===== src/rtl/hazard_ctrl_if.sv =====
// rtl/hazard_ctrl_if.sv - ID-stage hazard controller signal bundle
//
// Purpose : groups the comparator inputs, redirect/memory handshake and the
//           pipeline enable/flush outputs of hazard_ctrl.
// Ports   : master - pipeline side: drives Rs/Rt/useRs/useRt/RtEx/isLoad/
//                    branchTaken/memReady, receives enables and flushes.
//           slave  - hazard_ctrl side: the mirror of master.
interface hazard_ctrl_if #(
    parameter int REG_W = 5
);
    logic [REG_W-1:0] Rs;
    logic [REG_W-1:0] Rt;
    logic             useRs;
    logic             useRt;
    logic [REG_W-1:0] RtEx;
    logic             isLoad;
    logic             branchTaken;
    logic             memReady;
    logic             pcEnable;
    logic             ifEnable;
    logic             controlEnable;
    logic             exEnable;
    logic             ifFlush;
    logic             idFlush;
    logic             stallActive;

    modport master (
        output Rs, Rt, useRs, useRt, RtEx, isLoad, branchTaken, memReady,
        input  pcEnable, ifEnable, controlEnable, exEnable, ifFlush, idFlush, stallActive
    );

    modport slave (
        input  Rs, Rt, useRs, useRt, RtEx, isLoad, branchTaken, memReady,
        output pcEnable, ifEnable, controlEnable, exEnable, ifFlush, idFlush, stallActive
    );
endinterface


===== src/rtl/hazard_ctrl.sv =====
// rtl/hazard_ctrl.sv - load-use stall, redirect flush and memory-wait freeze control
//
// Purpose : drives PC / IF-ID / ID-EX enables and IF-ID / ID-EX flushes for the
//           five-stage pipeline. Load-use stalls last LOAD_LAT cycles, taken
//           redirects squash IF/ID for FLUSH_CYCLES cycles, memReady=0 freezes
//           everything. Outputs are combinational from inputs and state.
// Ports   : clk, reset (async active-low), hz (hazard_ctrl_if.slave).
//           With HAZARD_STATS_EN defined: statsClear in, loadStallCount,
//           flushCount, memWaitCount (32-bit saturating) out.
// Macro   : HAZARD_STATS_EN
module hazard_ctrl #(
    parameter int REG_W        = 5,
    parameter int LOAD_LAT     = 1,
    parameter int FLUSH_CYCLES = 1
) (
    input  logic        clk,
    input  logic        reset,
`ifdef HAZARD_STATS_EN
    input  logic        statsClear,
    output logic [31:0] loadStallCount,
    output logic [31:0] flushCount,
    output logic [31:0] memWaitCount,
`endif
    hazard_ctrl_if.slave hz
);

    typedef enum logic [1:0] {ST_RUN, ST_LSTALL, ST_FLUSH, ST_MWAIT} state_t;

    localparam logic [REG_W-1:0] ZERO_REG  = '0;
    localparam logic [2:0]       CNT_LOAD  = 3'(LOAD_LAT - 1);
    localparam logic [2:0]       CNT_FLUSH = 3'(FLUSH_CYCLES - 1);

    state_t     r_state;
    logic [2:0] r_cnt;

    logic w_hazard;
    logic w_freeze;
    logic w_lstall;
    logic w_flush;

    assign w_hazard = hz.isLoad && (hz.RtEx != ZERO_REG) &&
                      ((hz.useRs && (hz.Rs == hz.RtEx)) ||
                       (hz.useRt && (hz.Rt == hz.RtEx)));

    // MWAIT only marks a freeze entered from RUN; once memory is ready it
    // behaves exactly like RUN.
    always_comb begin
        w_freeze          = 1'b0;
        w_lstall          = 1'b0;
        w_flush           = 1'b0;
        hz.pcEnable       = 1'b1;
        hz.ifEnable       = 1'b1;
        hz.controlEnable  = 1'b1;
        hz.exEnable       = 1'b1;
        hz.ifFlush        = 1'b0;
        hz.idFlush        = 1'b0;
        if (reset) begin
            if (!hz.memReady) begin
                w_freeze         = 1'b1;
                hz.pcEnable      = 1'b0;
                hz.ifEnable      = 1'b0;
                hz.controlEnable = 1'b0;
                hz.exEnable      = 1'b0;
            end else if (hz.branchTaken) begin
                w_flush     = 1'b1;
                hz.ifFlush  = 1'b1;
                hz.idFlush  = 1'b1;
            end else if (r_state == ST_FLUSH) begin
                w_flush     = 1'b1;
                hz.ifFlush  = 1'b1;
            end else if ((r_state == ST_LSTALL) || w_hazard) begin
                w_lstall         = 1'b1;
                hz.pcEnable      = 1'b0;
                hz.ifEnable      = 1'b0;
                hz.controlEnable = 1'b0;
            end
        end
        hz.stallActive = w_freeze || w_flush || w_lstall;
    end

    always_ff @(posedge clk or negedge reset) begin
        if (!reset) begin
            r_state <= ST_RUN;
            r_cnt   <= 3'd0;
        end else if (!hz.memReady) begin
            // Frozen: hold count, only remember that the freeze began in RUN.
            if (r_state == ST_RUN) r_state <= ST_MWAIT;
        end else if (hz.branchTaken) begin
            // A stall in progress belongs to a wrong-path instruction; drop it.
            if (FLUSH_CYCLES > 1) begin
                r_state <= ST_FLUSH;
                r_cnt   <= CNT_FLUSH;
            end else begin
                r_state <= ST_RUN;
                r_cnt   <= 3'd0;
            end
        end else if ((r_state == ST_FLUSH) || (r_state == ST_LSTALL)) begin
            r_cnt <= r_cnt - 3'd1;
            if (r_cnt == 3'd1) r_state <= ST_RUN;
        end else if (w_hazard && (LOAD_LAT > 1)) begin
            r_state <= ST_LSTALL;
            r_cnt   <= CNT_LOAD;
        end else begin
            r_state <= ST_RUN;
        end
    end

`ifdef HAZARD_STATS_EN
    always_ff @(posedge clk or negedge reset) begin
        if (!reset) begin
            loadStallCount <= 32'd0;
            flushCount     <= 32'd0;
            memWaitCount   <= 32'd0;
        end else if (statsClear) begin
            loadStallCount <= 32'd0;
            flushCount     <= 32'd0;
            memWaitCount   <= 32'd0;
        end else begin
            if (w_lstall && (loadStallCount != 32'hFFFF_FFFF)) loadStallCount <= loadStallCount + 32'd1;
            if (w_flush  && (flushCount     != 32'hFFFF_FFFF)) flushCount     <= flushCount + 32'd1;
            if (w_freeze && (memWaitCount   != 32'hFFFF_FFFF)) memWaitCount   <= memWaitCount + 32'd1;
        end
    end
`endif

endmodule


===== src/flat_wrapper.sv =====
// flat-port wrapper written by rule: the top's interface ports become plain ports
module hazard_ctrl_flat 
#(
    parameter int REG_W        = 5,
    parameter int LOAD_LAT     = 1,
    parameter int FLUSH_CYCLES = 1
)
  (clk, reset, hz_Rs, hz_Rt, hz_useRs, hz_useRt, hz_RtEx, hz_isLoad, hz_branchTaken, hz_memReady, hz_pcEnable, hz_ifEnable, hz_controlEnable, hz_exEnable, hz_ifFlush, hz_idFlush, hz_stallActive);
  hazard_ctrl_if #(.REG_W(REG_W)) hz_i ();
  input  logic clk;
  input  logic reset;
  input wire logic [$bits(hz_i.Rs)-1:0] hz_Rs;
  input wire logic [$bits(hz_i.Rt)-1:0] hz_Rt;
  input wire logic [$bits(hz_i.useRs)-1:0] hz_useRs;
  input wire logic [$bits(hz_i.useRt)-1:0] hz_useRt;
  input wire logic [$bits(hz_i.RtEx)-1:0] hz_RtEx;
  input wire logic [$bits(hz_i.isLoad)-1:0] hz_isLoad;
  input wire logic [$bits(hz_i.branchTaken)-1:0] hz_branchTaken;
  input wire logic [$bits(hz_i.memReady)-1:0] hz_memReady;
  output wire logic [$bits(hz_i.pcEnable)-1:0] hz_pcEnable;
  output wire logic [$bits(hz_i.ifEnable)-1:0] hz_ifEnable;
  output wire logic [$bits(hz_i.controlEnable)-1:0] hz_controlEnable;
  output wire logic [$bits(hz_i.exEnable)-1:0] hz_exEnable;
  output wire logic [$bits(hz_i.ifFlush)-1:0] hz_ifFlush;
  output wire logic [$bits(hz_i.idFlush)-1:0] hz_idFlush;
  output wire logic [$bits(hz_i.stallActive)-1:0] hz_stallActive;
  assign hz_i.Rs = hz_Rs;
  assign hz_i.Rt = hz_Rt;
  assign hz_i.useRs = hz_useRs;
  assign hz_i.useRt = hz_useRt;
  assign hz_i.RtEx = hz_RtEx;
  assign hz_i.isLoad = hz_isLoad;
  assign hz_i.branchTaken = hz_branchTaken;
  assign hz_i.memReady = hz_memReady;
  assign hz_pcEnable = hz_i.pcEnable;
  assign hz_ifEnable = hz_i.ifEnable;
  assign hz_controlEnable = hz_i.controlEnable;
  assign hz_exEnable = hz_i.exEnable;
  assign hz_ifFlush = hz_i.ifFlush;
  assign hz_idFlush = hz_i.idFlush;
  assign hz_stallActive = hz_i.stallActive;
  hazard_ctrl #(.REG_W(REG_W), .LOAD_LAT(LOAD_LAT), .FLUSH_CYCLES(FLUSH_CYCLES)) u_core (.clk(clk), .reset(reset), .hz(hz_i));
endmodule

===== config.mk =====
export PLATFORM = ihp-sg13g2
export DESIGN_NAME = hazard_ctrl_flat
export DESIGN_NICKNAME = d
export VERILOG_FILES = /design/src/rtl/hazard_ctrl_if.sv /design/src/rtl/hazard_ctrl.sv /design/src/flat_wrapper.sv
export SDC_FILE = /design/constraint.sdc
export NUM_CORES = 1
export LEC_CHECK = 0
export CORE_AREA = 20 20 83 86
export DETAILED_ROUTE_END_ITERATION = 8
export DIE_AREA = 0 0 103 106
export DONT_BUFFER_PORTS = 1
export PLACE_DENSITY = 0.3
export REMOVE_ABC_BUFFERS = 1
export SYNTH_ARGS = -nofsm -noshare
export SYNTH_HDL_FRONTEND = slang
export SYNTH_SLANG_ARGS = --single-unit

===== constraint.sdc =====
create_clock -name clk -period 0.8 [get_ports clk]
set_input_delay 0.08 -clock clk [delete_from_list [all_inputs] [get_ports clk]]
set_output_delay 0.08 -clock clk [all_outputs]
set_load 0.02 [all_outputs]

===== ihp-sg13g2_excerpts/config.mk =====
# Some lines of ihp-sg13g2/config.mk
# A value set with ?= is a default, which the design's own settings replace.
export DONT_USE_CELLS += \
sg13g2_lgcp_1 \
sg13g2_sighold \
sg13g2_slgcp_1 \
sg13g2_dfrbp_2
export IO_PLACER_V ?= Metal2
export IO_PLACER_H ?= Metal3
export MIN_ROUTING_LAYER    ?= Metal2
export MAX_ROUTING_LAYER    ?= Metal5

===== ihp-sg13g2_excerpts/tech.lef =====
# Some lines of ihp-sg13g2/lef/sg13g2_tech.lef
LAYER Metal2
  TYPE ROUTING ;
  DIRECTION VERTICAL ;
  PITCH 0.48 ;
  WIDTH 0.20 ;
END Metal2
LAYER Metal3
  TYPE ROUTING ;
  DIRECTION HORIZONTAL ;
  PITCH 0.42 ;
  WIDTH 0.20 ;
END Metal3
LAYER Metal4
  TYPE ROUTING ;
  DIRECTION VERTICAL ;
  PITCH 0.48 ;
  WIDTH 0.20 ;
END Metal4
LAYER Metal5
  TYPE ROUTING ;
  DIRECTION HORIZONTAL ;
  PITCH 0.42 ;
  WIDTH 0.20 ;
END Metal5
# Some lines of ihp-sg13g2/lef/sg13g2_stdcell.lef
SITE CoreSite
  CLASS CORE ;
  SIZE 0.48 BY 3.78 ;
END CoreSite

===== ihp-sg13g2_excerpts/setRC.tcl =====
# Some lines of ihp-sg13g2/setRC.tcl
# Resistance in kohm and capacitance in pF, per um of wire. Final timing uses extracted values instead.
set_layer_rc -layer Metal2 -resistance 2.53519E-03 -capacitance 1.69121E-04
set_layer_rc -layer Metal3 -resistance 1.54329E-03 -capacitance 1.82832E-04
set_layer_rc -layer Metal4 -resistance 6.31424E-04 -capacitance 1.66454E-04
set_layer_rc -layer Metal5 -resistance 6.84051E-04 -capacitance 8.57431E-05
set_wire_rc -signal -resistance 2.07259E-03 -capacitance 1.73072E-04
set_wire_rc -clock -resistance 2.48603E-03 -capacitance 1.44812E-04

===== ihp-sg13g2_excerpts/cells.lib =====
/* Excerpt of the cell library that the flow read, with its values unchanged. It holds, for a
   selection of cell families, the type with the most total area after synthesis of the first run.
   It also covers part of the worst setup path after layout of the first run. Delay tables are given
   for some arcs of that path, cut to the rows and columns near its slews and loads. Of an arc's
   conditions, only those that set its delay on the path are kept. Further tables are examples, with
   their first few index points only. Everything else is left out. */
/* ihp-sg13g2/lib/sg13g2_stdcell_typ_1p20V_25C.lib */
library (sg13g2_stdcell_typ_1p20V_25C) {
  delay_model : table_lookup;
  capacitive_load_unit (1,pf);
  leakage_power_unit : "1pW";
  time_unit : "1ns";
  voltage_unit : "1V";
  nom_temperature : 25;
  nom_voltage : 1.2;
  operating_conditions (sg13g2_stdcell_typ_1p20V_25C) {
    process : 1;
    temperature : 25;
    voltage : 1.2;
  }
  power_lut_template (POWER_7x7ds1) {
    variable_1 : input_transition_time;
    variable_2 : total_output_net_capacitance;
  }
  lu_table_template (TIMING_DELAY_7x7ds1) {
    variable_1 : input_net_transition;
    variable_2 : total_output_net_capacitance;
  }
  cell (sg13g2_a21oi_1) {
    area : 9.072;
    pin (Y) {
      direction : "output";
      function : "!((A1*A2)+B1)";
      max_capacitance : 0.3;
      timing () {
        related_pin : "B1";
        timing_sense : negative_unate;
        timing_type : combinational;
        when : "(A1 * !A2)";
        cell_fall (TIMING_DELAY_7x7ds1) {
          index_1 ("0.0966, 0.174, 0.3294");
          index_2 ("0.001, 0.0234");
          values ( \
            "0.0440485, 0.120523", \
            "0.0556424, 0.155019", \
            "0.0705636, 0.206756" \
          );
        }
      }
    }
    pin (A1) {
      direction : "input";
      capacitance : 0.00301392;
      rise_capacitance : 0.00298592;
      fall_capacitance : 0.00304192;
    }
    pin (A2) {
      direction : "input";
      capacitance : 0.00304949;
      rise_capacitance : 0.00309582;
      fall_capacitance : 0.00300316;
    }
    pin (B1) {
      direction : "input";
      capacitance : 0.00287829;
      rise_capacitance : 0.0029488;
      fall_capacitance : 0.00280779;
    }
  }
  cell (sg13g2_a22oi_1) {
    area : 10.8486;
    pin (Y) {
      direction : "output";
      function : "!((A1*A2)+(B1*B2))";
      max_capacitance : 0.3;
      timing () {
        related_pin : "B1";
        timing_sense : negative_unate;
        timing_type : combinational;
        when : "(A1 * !A2)";
        cell_fall (TIMING_DELAY_7x7ds1) {
          index_1 ("0.0186, 0.0966, 0.174, 0.3294");
          index_2 ("0.001, 0.0234");
          values ( \
            "0.0392895, 0.132523", \
            "0.0650739, 0.169775", \
            "0.0807496, 0.201356", \
            "0.101953, 0.253105" \
          );
        }
      }
    }
    pin (A1) {
      direction : "input";
      capacitance : 0.00310361;
      rise_capacitance : 0.00308057;
      fall_capacitance : 0.00312665;
    }
    pin (A2) {
      direction : "input";
      capacitance : 0.00309569;
      rise_capacitance : 0.00314706;
      fall_capacitance : 0.00304433;
    }
    pin (B1) {
      direction : "input";
      capacitance : 0.00303787;
      rise_capacitance : 0.00317505;
      fall_capacitance : 0.0029007;
    }
    pin (B2) {
      direction : "input";
      capacitance : 0.00301539;
      rise_capacitance : 0.00307879;
      fall_capacitance : 0.002952;
    }
  }
  cell (sg13g2_and2_1) {
    area : 9.072;
    cell_leakage_power : 137.61;
    pin (X) {
      direction : "output";
      function : "(A*B)";
      max_capacitance : 0.3;
    }
    pin (A) {
      direction : "input";
      capacitance : 0.00254256;
      rise_capacitance : 0.00254437;
      fall_capacitance : 0.00254074;
    }
    pin (B) {
      direction : "input";
      capacitance : 0.00253612;
      rise_capacitance : 0.0025895;
      fall_capacitance : 0.00248274;
    }
  }
  cell (sg13g2_buf_1) {
    area : 7.2576;
    cell_leakage_power : 110.317;
    pin (X) {
      direction : "output";
      function : "A";
      max_capacitance : 0.3;
    }
    pin (A) {
      direction : "input";
      capacitance : 0.00226339;
      rise_capacitance : 0.00229273;
      fall_capacitance : 0.00223405;
    }
  }
  cell (sg13g2_buf_8) {
    area : 23.5872;
    pin (X) {
      direction : "output";
      function : "A";
      max_capacitance : 2.4;
      timing () {
        related_pin : "A";
        timing_sense : positive_unate;
        timing_type : combinational;
        cell_fall (TIMING_DELAY_7x7ds1) {
          index_1 ("0.0186, 0.0966, 0.174");
          index_2 ("0.001, 0.1872");
          values ( \
            "0.0630408, 0.128584", \
            "0.100198, 0.166951", \
            "0.124937, 0.193854" \
          );
        }
      }
    }
    pin (A) {
      direction : "input";
      capacitance : 0.00856578;
      rise_capacitance : 0.00870885;
      fall_capacitance : 0.00842272;
    }
  }
  cell (sg13g2_nor4_1) {
    area : 10.8864;
    pin (Y) {
      direction : "output";
      function : "!(A+B+C+D)";
      max_capacitance : 0.3;
      timing () {
        related_pin : "C";
        timing_sense : negative_unate;
        timing_type : combinational;
        cell_rise (TIMING_DELAY_7x7ds1) {
          index_1 ("0.0186, 0.0966, 0.174");
          index_2 ("0.001, 0.0234, 0.039");
          values ( \
            "0.0976314, 0.364548, 0.54786", \
            "0.121566, 0.390387, 0.574334", \
            "0.138547, 0.414868, 0.598958" \
          );
        }
      }
    }
    pin (A) {
      direction : "input";
      capacitance : 0.00298675;
      rise_capacitance : 0.0029524;
      fall_capacitance : 0.00302109;
    }
    pin (B) {
      direction : "input";
      capacitance : 0.003003;
      rise_capacitance : 0.00299387;
      fall_capacitance : 0.00301212;
    }
    pin (C) {
      direction : "input";
      capacitance : 0.00297233;
      rise_capacitance : 0.00298617;
      fall_capacitance : 0.00295848;
    }
    pin (D) {
      direction : "input";
      capacitance : 0.00283259;
      rise_capacitance : 0.00292446;
      fall_capacitance : 0.00274073;
    }
  }
  cell (sg13g2_nor4_2) {
    area : 21.7728;
    cell_leakage_power : 199.535;
    pin (Y) {
      direction : "output";
      function : "!(A+B+C+D)";
      max_capacitance : 0.6;
      timing () {
        related_pin : "A";
        timing_sense : negative_unate;
        timing_type : combinational;
        cell_rise (TIMING_DELAY_7x7ds1) {
          index_1 ("0.0186, 0.0966");
          index_2 ("0.001, 0.0468");
          values ( \
            "0.111204, 0.386114", \
            "0.13666, 0.41212" \
          );
        }
      }
    }
    pin (A) {
      direction : "input";
      capacitance : 0.00575888;
      rise_capacitance : 0.00569235;
      fall_capacitance : 0.0058254;
    }
    pin (B) {
      direction : "input";
      capacitance : 0.00571716;
      rise_capacitance : 0.00569981;
      fall_capacitance : 0.0057345;
    }
    pin (C) {
      direction : "input";
      capacitance : 0.00567206;
      rise_capacitance : 0.00570015;
      fall_capacitance : 0.00564397;
    }
    pin (D) {
      direction : "input";
      capacitance : 0.00553397;
      rise_capacitance : 0.00571868;
      fall_capacitance : 0.00534926;
    }
  }
  cell (sg13g2_o21ai_1) {
    area : 9.072;
    cell_leakage_power : 126.64;
    pin (Y) {
      direction : "output";
      function : "!((A1+A2)*B1)";
      max_capacitance : 0.3;
    }
    pin (A1) {
      direction : "input";
      capacitance : 0.00337155;
      rise_capacitance : 0.00346418;
      fall_capacitance : 0.00327892;
    }
    pin (A2) {
      direction : "input";
      capacitance : 0.0033406;
      rise_capacitance : 0.00352754;
      fall_capacitance : 0.00315366;
    }
    pin (B1) {
      direction : "input";
      capacitance : 0.00320963;
      rise_capacitance : 0.00329962;
      fall_capacitance : 0.00311964;
    }
  }
  cell (sg13g2_xor2_1) {
    area : 14.5152;
    cell_leakage_power : 184.817;
    pin (X) {
      direction : "output";
      function : "(A^B)";
      max_capacitance : 0.3;
      timing () {
        related_pin : "A";
        timing_sense : positive_unate;
        timing_type : combinational;
        when : "!B";
        cell_fall (TIMING_DELAY_7x7ds1) {
          index_1 ("0.0186, 0.0966, 0.174");
          index_2 ("0.001, 0.0234");
          values ( \
            "0.0876569, 0.14919", \
            "0.116582, 0.179129", \
            "0.136023, 0.200303" \
          );
        }
      }
      internal_power () {
        related_pin : "B";
        rise_power (POWER_7x7ds1) {
          index_1 ("0.0186, 0.0966, 0.174");
          index_2 ("0.001, 0.0234");
          values ( \
            "0.00742155, 0.00698425", \
            "0.00669373, 0.00663575", \
            "0.00653117, 0.00655329" \
          );
        }
      }
    }
    pin (A) {
      direction : "input";
      capacitance : 0.00574527;
      rise_capacitance : 0.00581365;
      fall_capacitance : 0.00567688;
    }
    pin (B) {
      direction : "input";
      capacitance : 0.00513561;
      rise_capacitance : 0.00521677;
      fall_capacitance : 0.00505445;
    }
  }
}

# Use of the excerpt's cells after synthesis of the first run
# synth_cell_usage
cell	count	total_area_um2
xor2_1	8	116.1
nor4_2	2	43.5
and2_1	3	27.2
buf_1	3	21.8
o21ai_1	2	18.1
nor4_1	1	10.9
a22oi_1	1	10.8
a21oi_1	1	9.1
types not in the excerpt (6)	8	81.6
all cells	29	339.3

# Slew, load and delay along the final worst setup path of the first run
# With extracted wires. A load is pins plus wire; the timer also models wire resistance, so a delay can differ from the table's value at that load.
# layout_launch
path_type	input -> output
port_arrival_ns	0.0800
# layout_path_arcs
cell	arc	edges	wire_delay_in_ns	input_transition_ns	output_load_pF	cell_delay_ns
xor2_1	A->X	fall->fall	0.0002	0.0003	0.0105	0.1068
nor4_2	A->Y	fall->rise	0.0002	0.0755	0.0045	0.1508
a22oi_1	B1->Y	rise->fall	0.0000	0.1022	0.0081	0.0998
nor4_1	C->Y	fall->rise	0.0001	0.0822	0.0035	0.1470
a21oi_1	B1->Y	rise->fall	0.0000	0.1260	0.0088	0.0783
buf_8	A->X	fall->fall	0.0000	0.0701	0.0639	0.1094
# layout_capture
arrival_ns	0.7737
required_ns	0.7200
slack_ns	-0.0537

==> results of run 1 <==
layout by cell type (no fill, tap or decap):
cell type | netlist | routed
nand2_1 | 1 | 1
nor4_2 | 2 | 2
or4_1 | 1 | 1
xnor2_1 | 2 | 2
and2_1 | 3 | 2
inv_1 | 2 | 2
a22oi_1 | 1 | 1
buf_1 | 3 | 1
buf_8 | 0 | 1
and3_1 | 1 | 1
a21oi_1 | 1 | 1
nor2_1 | 1 | 1
o21ai_1 | 2 | 2
nor4_1 | 1 | 1
and2_2 | 0 | 1
xor2_1 | 8 | 8
power groups by stage:
stage	Clock [uW]	Sequential, uW	Combinational [uW]
floorplan	0	0	52.6
global route	0	0	71.7
global placement	0	0	66.0
CTS	0	0	67.2
detailed placement	0	0	66.1
cells by family (layout without fill, tap and decap cells):
group                     Yosys count  count (layout)  share of synthesized area (%)
AOI/OAI and AO/OA                   4               4                          11.22
xor gates and xnor gates           10              10                          42.79
buffers and inverters               5               4                          9.627
and+or+nand+nor                    10              10                          36.37
metal layers:
metal	vias up	track usage [%]	wire, um
Metal1	94	-	-
Metal2	71	3.770	678
Metal5	-	0	0
Metal4	0	0	0
Metal3	0	2.633	598
synth_stat cells:
master and n:
a21oi_1 1, nor4_1 1, and2_1 3, a22oi_1 1, and3_1 1, buf_1 3
nor2_1 1, xnor2_1 2, xor2_1 8, or4_1 1, nand2_1 1, inv_1 2
o21ai_1 2, nor4_2 2
critical path: cells and delay by family:
family,cells,cell delay [ns]
AO/OA/AOI/OAI,2,0.18
XOR/XNOR,1,0.11
buffers and inverters,1,0.11
AND/OR/NAND/NOR,2,0.30
timing repair:
item / CTS / global route
gates resized for setup: 1 / 0
hold buffers: 0 / 0
setup endpoints to repair: 4 / 4
hold endpoints to repair: 0 / 0
setup buffers: 1 / 0
pin swaps: 1 / 0
gates cloned: 0 / 0
layout make-up:
class                           count  area [um2]  area share, %
Inverter                            2       10.89          3.109
Multi-Input combinational cell     24       308.4          88.08
Timing Repair Buffer                2       30.84          8.808
worst paths after layout:
| check | end | slack (ns) |
|---|---|---|
| max | hz_ifEnable | -0.05 |
| min | hz_exEnable | 0.24 |
metrics by stage:
step / power (uW) / area (um2) / setup TNS, ns
after floorplan: 52.61 / 317.5 / -0.3360
final: 65.90 / 350.2 / -0.1997
after detailed placement: 66.13 / 341.1 / -0.2936
after CTS: 67.23 / 350.2 / -0.3082
after global placement: 66.00 / 341.1 / -0.3225
after global routing: 71.71 / 350.2 / -0.4750
==> metrics, run 1 <==
vias in the first global route 209; sw power 33.14 uW; Setup WS pre-CTS -0.08814 ns; # IOs 29; 1st-iter DRT viols 6; Die W 103 um; Synth cell types 14; Critical path origin hz_RtEx[1]; Final ANT Viol Nets 0; Core Area 3774 um2; fin nets 52; P&R area growth vs syn 3.208%; largest area contributor in the netlist xor2_1; CP Capture Type output pin; clk_buf instances 0; per-cell routed wire length 45.61 um; Reg power frac 0%; Area contributors post-synth xor2_1 (34%), nor4_2 (13%), xnor2_1 (8.6%); Reg area 0 um2; Highest Clock Rate 1171 MHz; pins over their fanout limit 0; Comb. pwr 65.7 uW; RSZ-0062 raised after global routing true; GRT Overall Usage 1.561%; DR vias/cell 5.893; Leak 0.2115 uW; count of flip-flops and latches 0; Worst-Margin Slew 0.1858 ns; Slew Viols, Final 0; total congestion overflow 0; Final Hold Viols 0; hold path start reset; final std cells w/o fill 28; Post-Place Cells 27; final worst setup slack -0.05366 ns; global-route wire length before repair 1.735 mm; ANT cells 0; Pre-Repair DR Iteration Count 2; sequential-to-total area share from yosys stat 0%; row cnt 16; Cells on Worst Hold Path 1; CP max FO 3; Synth Instances 29; Synth top area share 34.23%; Avg Inst Size Synth 11.70 um2; largest net degree at the start of global routing 6; Critical Path Max Stage Delay 0.15 ns; Crit-path slowest cell nor4_2; status finished, violations left; initial core utilization 8.990%; Peak VDD IR 189.9 uV; Critical Setup Path Class in -> out; via count 165; Final setup viols 4; post-route clock period utilization 106.7%; final hold slack 0.2380 ns; Power Dens Cells 188.2 nW/um2; mapped cell area 339.3 um2; startpoint types input port; Slew HR 92.59%; die area 10920 um2; Data required, critical path 0.72 ns; TAP cells 0; Final GP Congestion 0.5189; Fill cells 304; Largest Pwr Group combinational logic; Sw Share 50.29%; yosys warns 1; worst min path class in -> out; Seq. pwr 0 uW; final core occ 9.279%; die height 106 um; internal cell power 32.55 uW; Worst Path Arrival 0.77 ns; Buffers on Ports 0; initial antenna violation count 0; fin crit period 0.8537 ns; failing checks negative setup slack; Residual DRC 0; Max-Cap Viols 0; CP cell instances xor2_1 -> nor4_2 -> a22oi_1 -> nor4_1 -> a21oi_1 -> buf_8; combinational fraction of design power 99.7%; Post-Route WL 1.277 mm; share of cells above drive strength 1 14.29%
(Power assumes the default switching activity.)
==> run 2: changes to the inputs <==
--- a/config.mk
+++ b/config.mk
@@ -7,2 +7,3 @@
 export LEC_CHECK = 0
+export ABC_AREA = 0
 export CORE_AREA = 20 20 83 86
==> constraint.sdc (replaced) <==
create_clock -name clk -period 0.8 [get_ports clk]
set_input_delay 0.24 -clock clk [delete_from_list [all_inputs] [get_ports clk]]
set_output_delay 0.24 -clock clk [all_outputs]
set_load 0.02 [all_outputs]
==> run 2 against run 1 <==
  * Worst hold slack better by 0.32 ns
  * Combinational power down 0.6%
  * The flow still finishes with violations (negative setup slack)
  * Flip-flop and latch count unchanged
  * First-iteration DRC count down 67%
  * Wire length up 0.94%
  * Cell count unchanged
==> metrics, run 2 (synthesized netlist as in run 1, its figures left out) <==
initial core utilization 8.990% (unchanged); Post-CTS Hold Buffers 0 (unchanged); Residual DRC 0 (unchanged); TAP cells 0 (unchanged); CP Capture Type output pin; commonest non-fill, non-tap cell in the layout xor2_1; Hold Path End hz_exEnable; wl on Metal2 688 um (+1.5%); worst min path class in -> out; sw power 32.77 uW (-1.1%); failing checks negative setup slack; Detail Route Metal3 WL 600 um (+0.33%); share of cells above drive strength 1 14.29% (unchanged); CP cell instances xor2_1 -> nor4_2 -> a22oi_1 -> nor4_1 -> a21oi_1 -> buf_8; Worst Path Arrival 0.94 ns (+0.17 ns); 1st-iter DRT viols 2 (-4); Core Area 3774 um2 (unchanged); Reg power frac 0% (unchanged); Critical Setup Path Class in -> out; row cnt 16 (unchanged); Pre-Repair DR Iteration Count 2 (unchanged); Critical Path Max Stage Delay 0.15 ns (about the same); vias in the first global route 197 (-5.7%); total congestion overflow 0 (unchanged); Sw Share 50.00% (-0.29 points); combinational fraction of design power 99.7% (about the same); Die W 103 um (unchanged); CP max FO 3 (unchanged); Critical path origin hz_RtEx[4]; Reg area 0 um2 (unchanged); Metal4 routed wirelength 0 um (unchanged); GRT Overall Usage 1.580% (+0.019 points); DR vias/cell 5.964 (+1.2%); via count 167 (+1.2%); ANT cells 0 (unchanged); clk_buf instances 0 (unchanged); Largest Pwr Group combinational logic; Tot Pwr 65.54 uW (-0.55%); die area 10920 um2 (unchanged); area post-placement 341.1 um2 (unchanged); fin nets 52 (unchanged); status finished, violations left; Power Dens Cells 187.2 nW/um2 (-0.55%); global-route wire length before repair 1.756 mm (+1.2%); Seq. pwr 0 uW; Final setup viols 4 (unchanged); Comb. pwr 65.3 uW (-0.6%); Crit-path slowest cell nor4_2; die height 106 um (unchanged); initial antenna violation count 0 (unchanged); Design Area, Final 350.2 um2 (unchanged); Final ANT Viol Nets 0 (unchanged); internal cell power 32.56 uW (about the same); per-cell routed wire length 46.04 um (+0.94%); Cells on Worst Hold Path 1 (unchanged); Slew Viols, Final 0 (unchanged); Max-Cap Viols 0 (unchanged); pins over their fanout limit 0 (unchanged); P&R area growth vs syn 3.208% (unchanged); # IOs 29 (unchanged); final worst setup slack -0.3804 ns (-0.3268 ns); Highest Clock Rate 847.2 MHz (-28%); RSZ-0062 raised after global routing true; largest net degree at the start of global routing 6 (unchanged); Buffers on Ports 0 (unchanged); Final GP Congestion 0.5136 (-1.0%); Post-Route WL 1.289 mm (+0.94%); Worst-Margin Slew 0.1841 ns (-0.001675 ns); post-route clock period utilization 147.6% (+41 points); Fill cells 298 (-2.0%); Leak 0.2119 uW (+0.19%); startpoint types input port; Data required, critical path 0.56 ns (-0.16 ns); Peak VDD IR 213.2 uV (+12%); count of flip-flops and latches 0 (unchanged); Final Hold Viols 0 (unchanged); Slew HR 92.66% (about the same); fin crit period 1.180 ns (+0.3268 ns); hold path start reset
-- run 2: cell counts in the layout (fill, tap and decap cells not counted) --
No cell type changed its count.
-- run 2: how the worst max path moves through the flow --
stage                       endpoint  slack [ns]  cells past startpoint
CTS                      hz_ifEnable       -0.41                      6
global placement    hz_controlEnable       -0.43                      6
detailed placement       hz_ifEnable       -0.42                      6
floorplan           hz_controlEnable       -0.43                      4
finish                   hz_ifEnable       -0.38                      6
global route             hz_ifEnable       -0.45                      6
-- run 2: final cells by class --
| type | count | area [um2] | area share, % |
|---|---|---|---|
| Multi-Input combinational cell | 24 | 308.4 | 88.08 |
| Inverter | 2 | 10.89 | 3.109 |
| Timing Repair Buffer | 2 | 30.84 | 8.808 |
-- run 2: repair_timing --
action                     4_1_cts  5_1_grt
gates resized for setup          1        0
pin swaps                        2        1
setup buffers                    1        0
setup endpoints to repair        4        4
cloned                           0        0
-- run 2: per-layer routing --
layer,part of all wire (%),vias up,GRT usage (%)
Metal5,0,-,0
Metal4,0,0,0
Metal3,47,0,2.567
Metal2,53,73,3.954
Metal1,-,94,-
-- run 2: critical path, delay by kind of cell --
kind            cells  cell delay, ns
simple gates        2            0.30
compound gates      2            0.20
buf+inv             1            0.11
xor+xnor            1            0.10
-- run 2: power groups by stage --
stage	Sequential (uW)	Combinational [uW]	Clock [uW]
5_1_grt	0	72.2	0
4_1_cts	0	66.8	0
3_5_place_dp	0	65.7	0
3_3_place_gp	0	65.0	0
2_1_floorplan	0	52.6	0
-- run 2: through the flow --
step	TNS, ns	setup WS (ns)	std cells	hold slack, ns	utilization, %
after global routing	-1.789	-0.4492	28	0.5674	9.279
after CTS	-1.598	-0.4060	28	0.5651	9.279
after detailed placement	-1.603	-0.4158	27	0.5652	9.038
after floorplan	-1.550	-0.4320	26	0.5477	-
final	-1.488	-0.3804	28	0.5614	9.279
after global placement	-1.646	-0.4298	27	0.5637	9.038
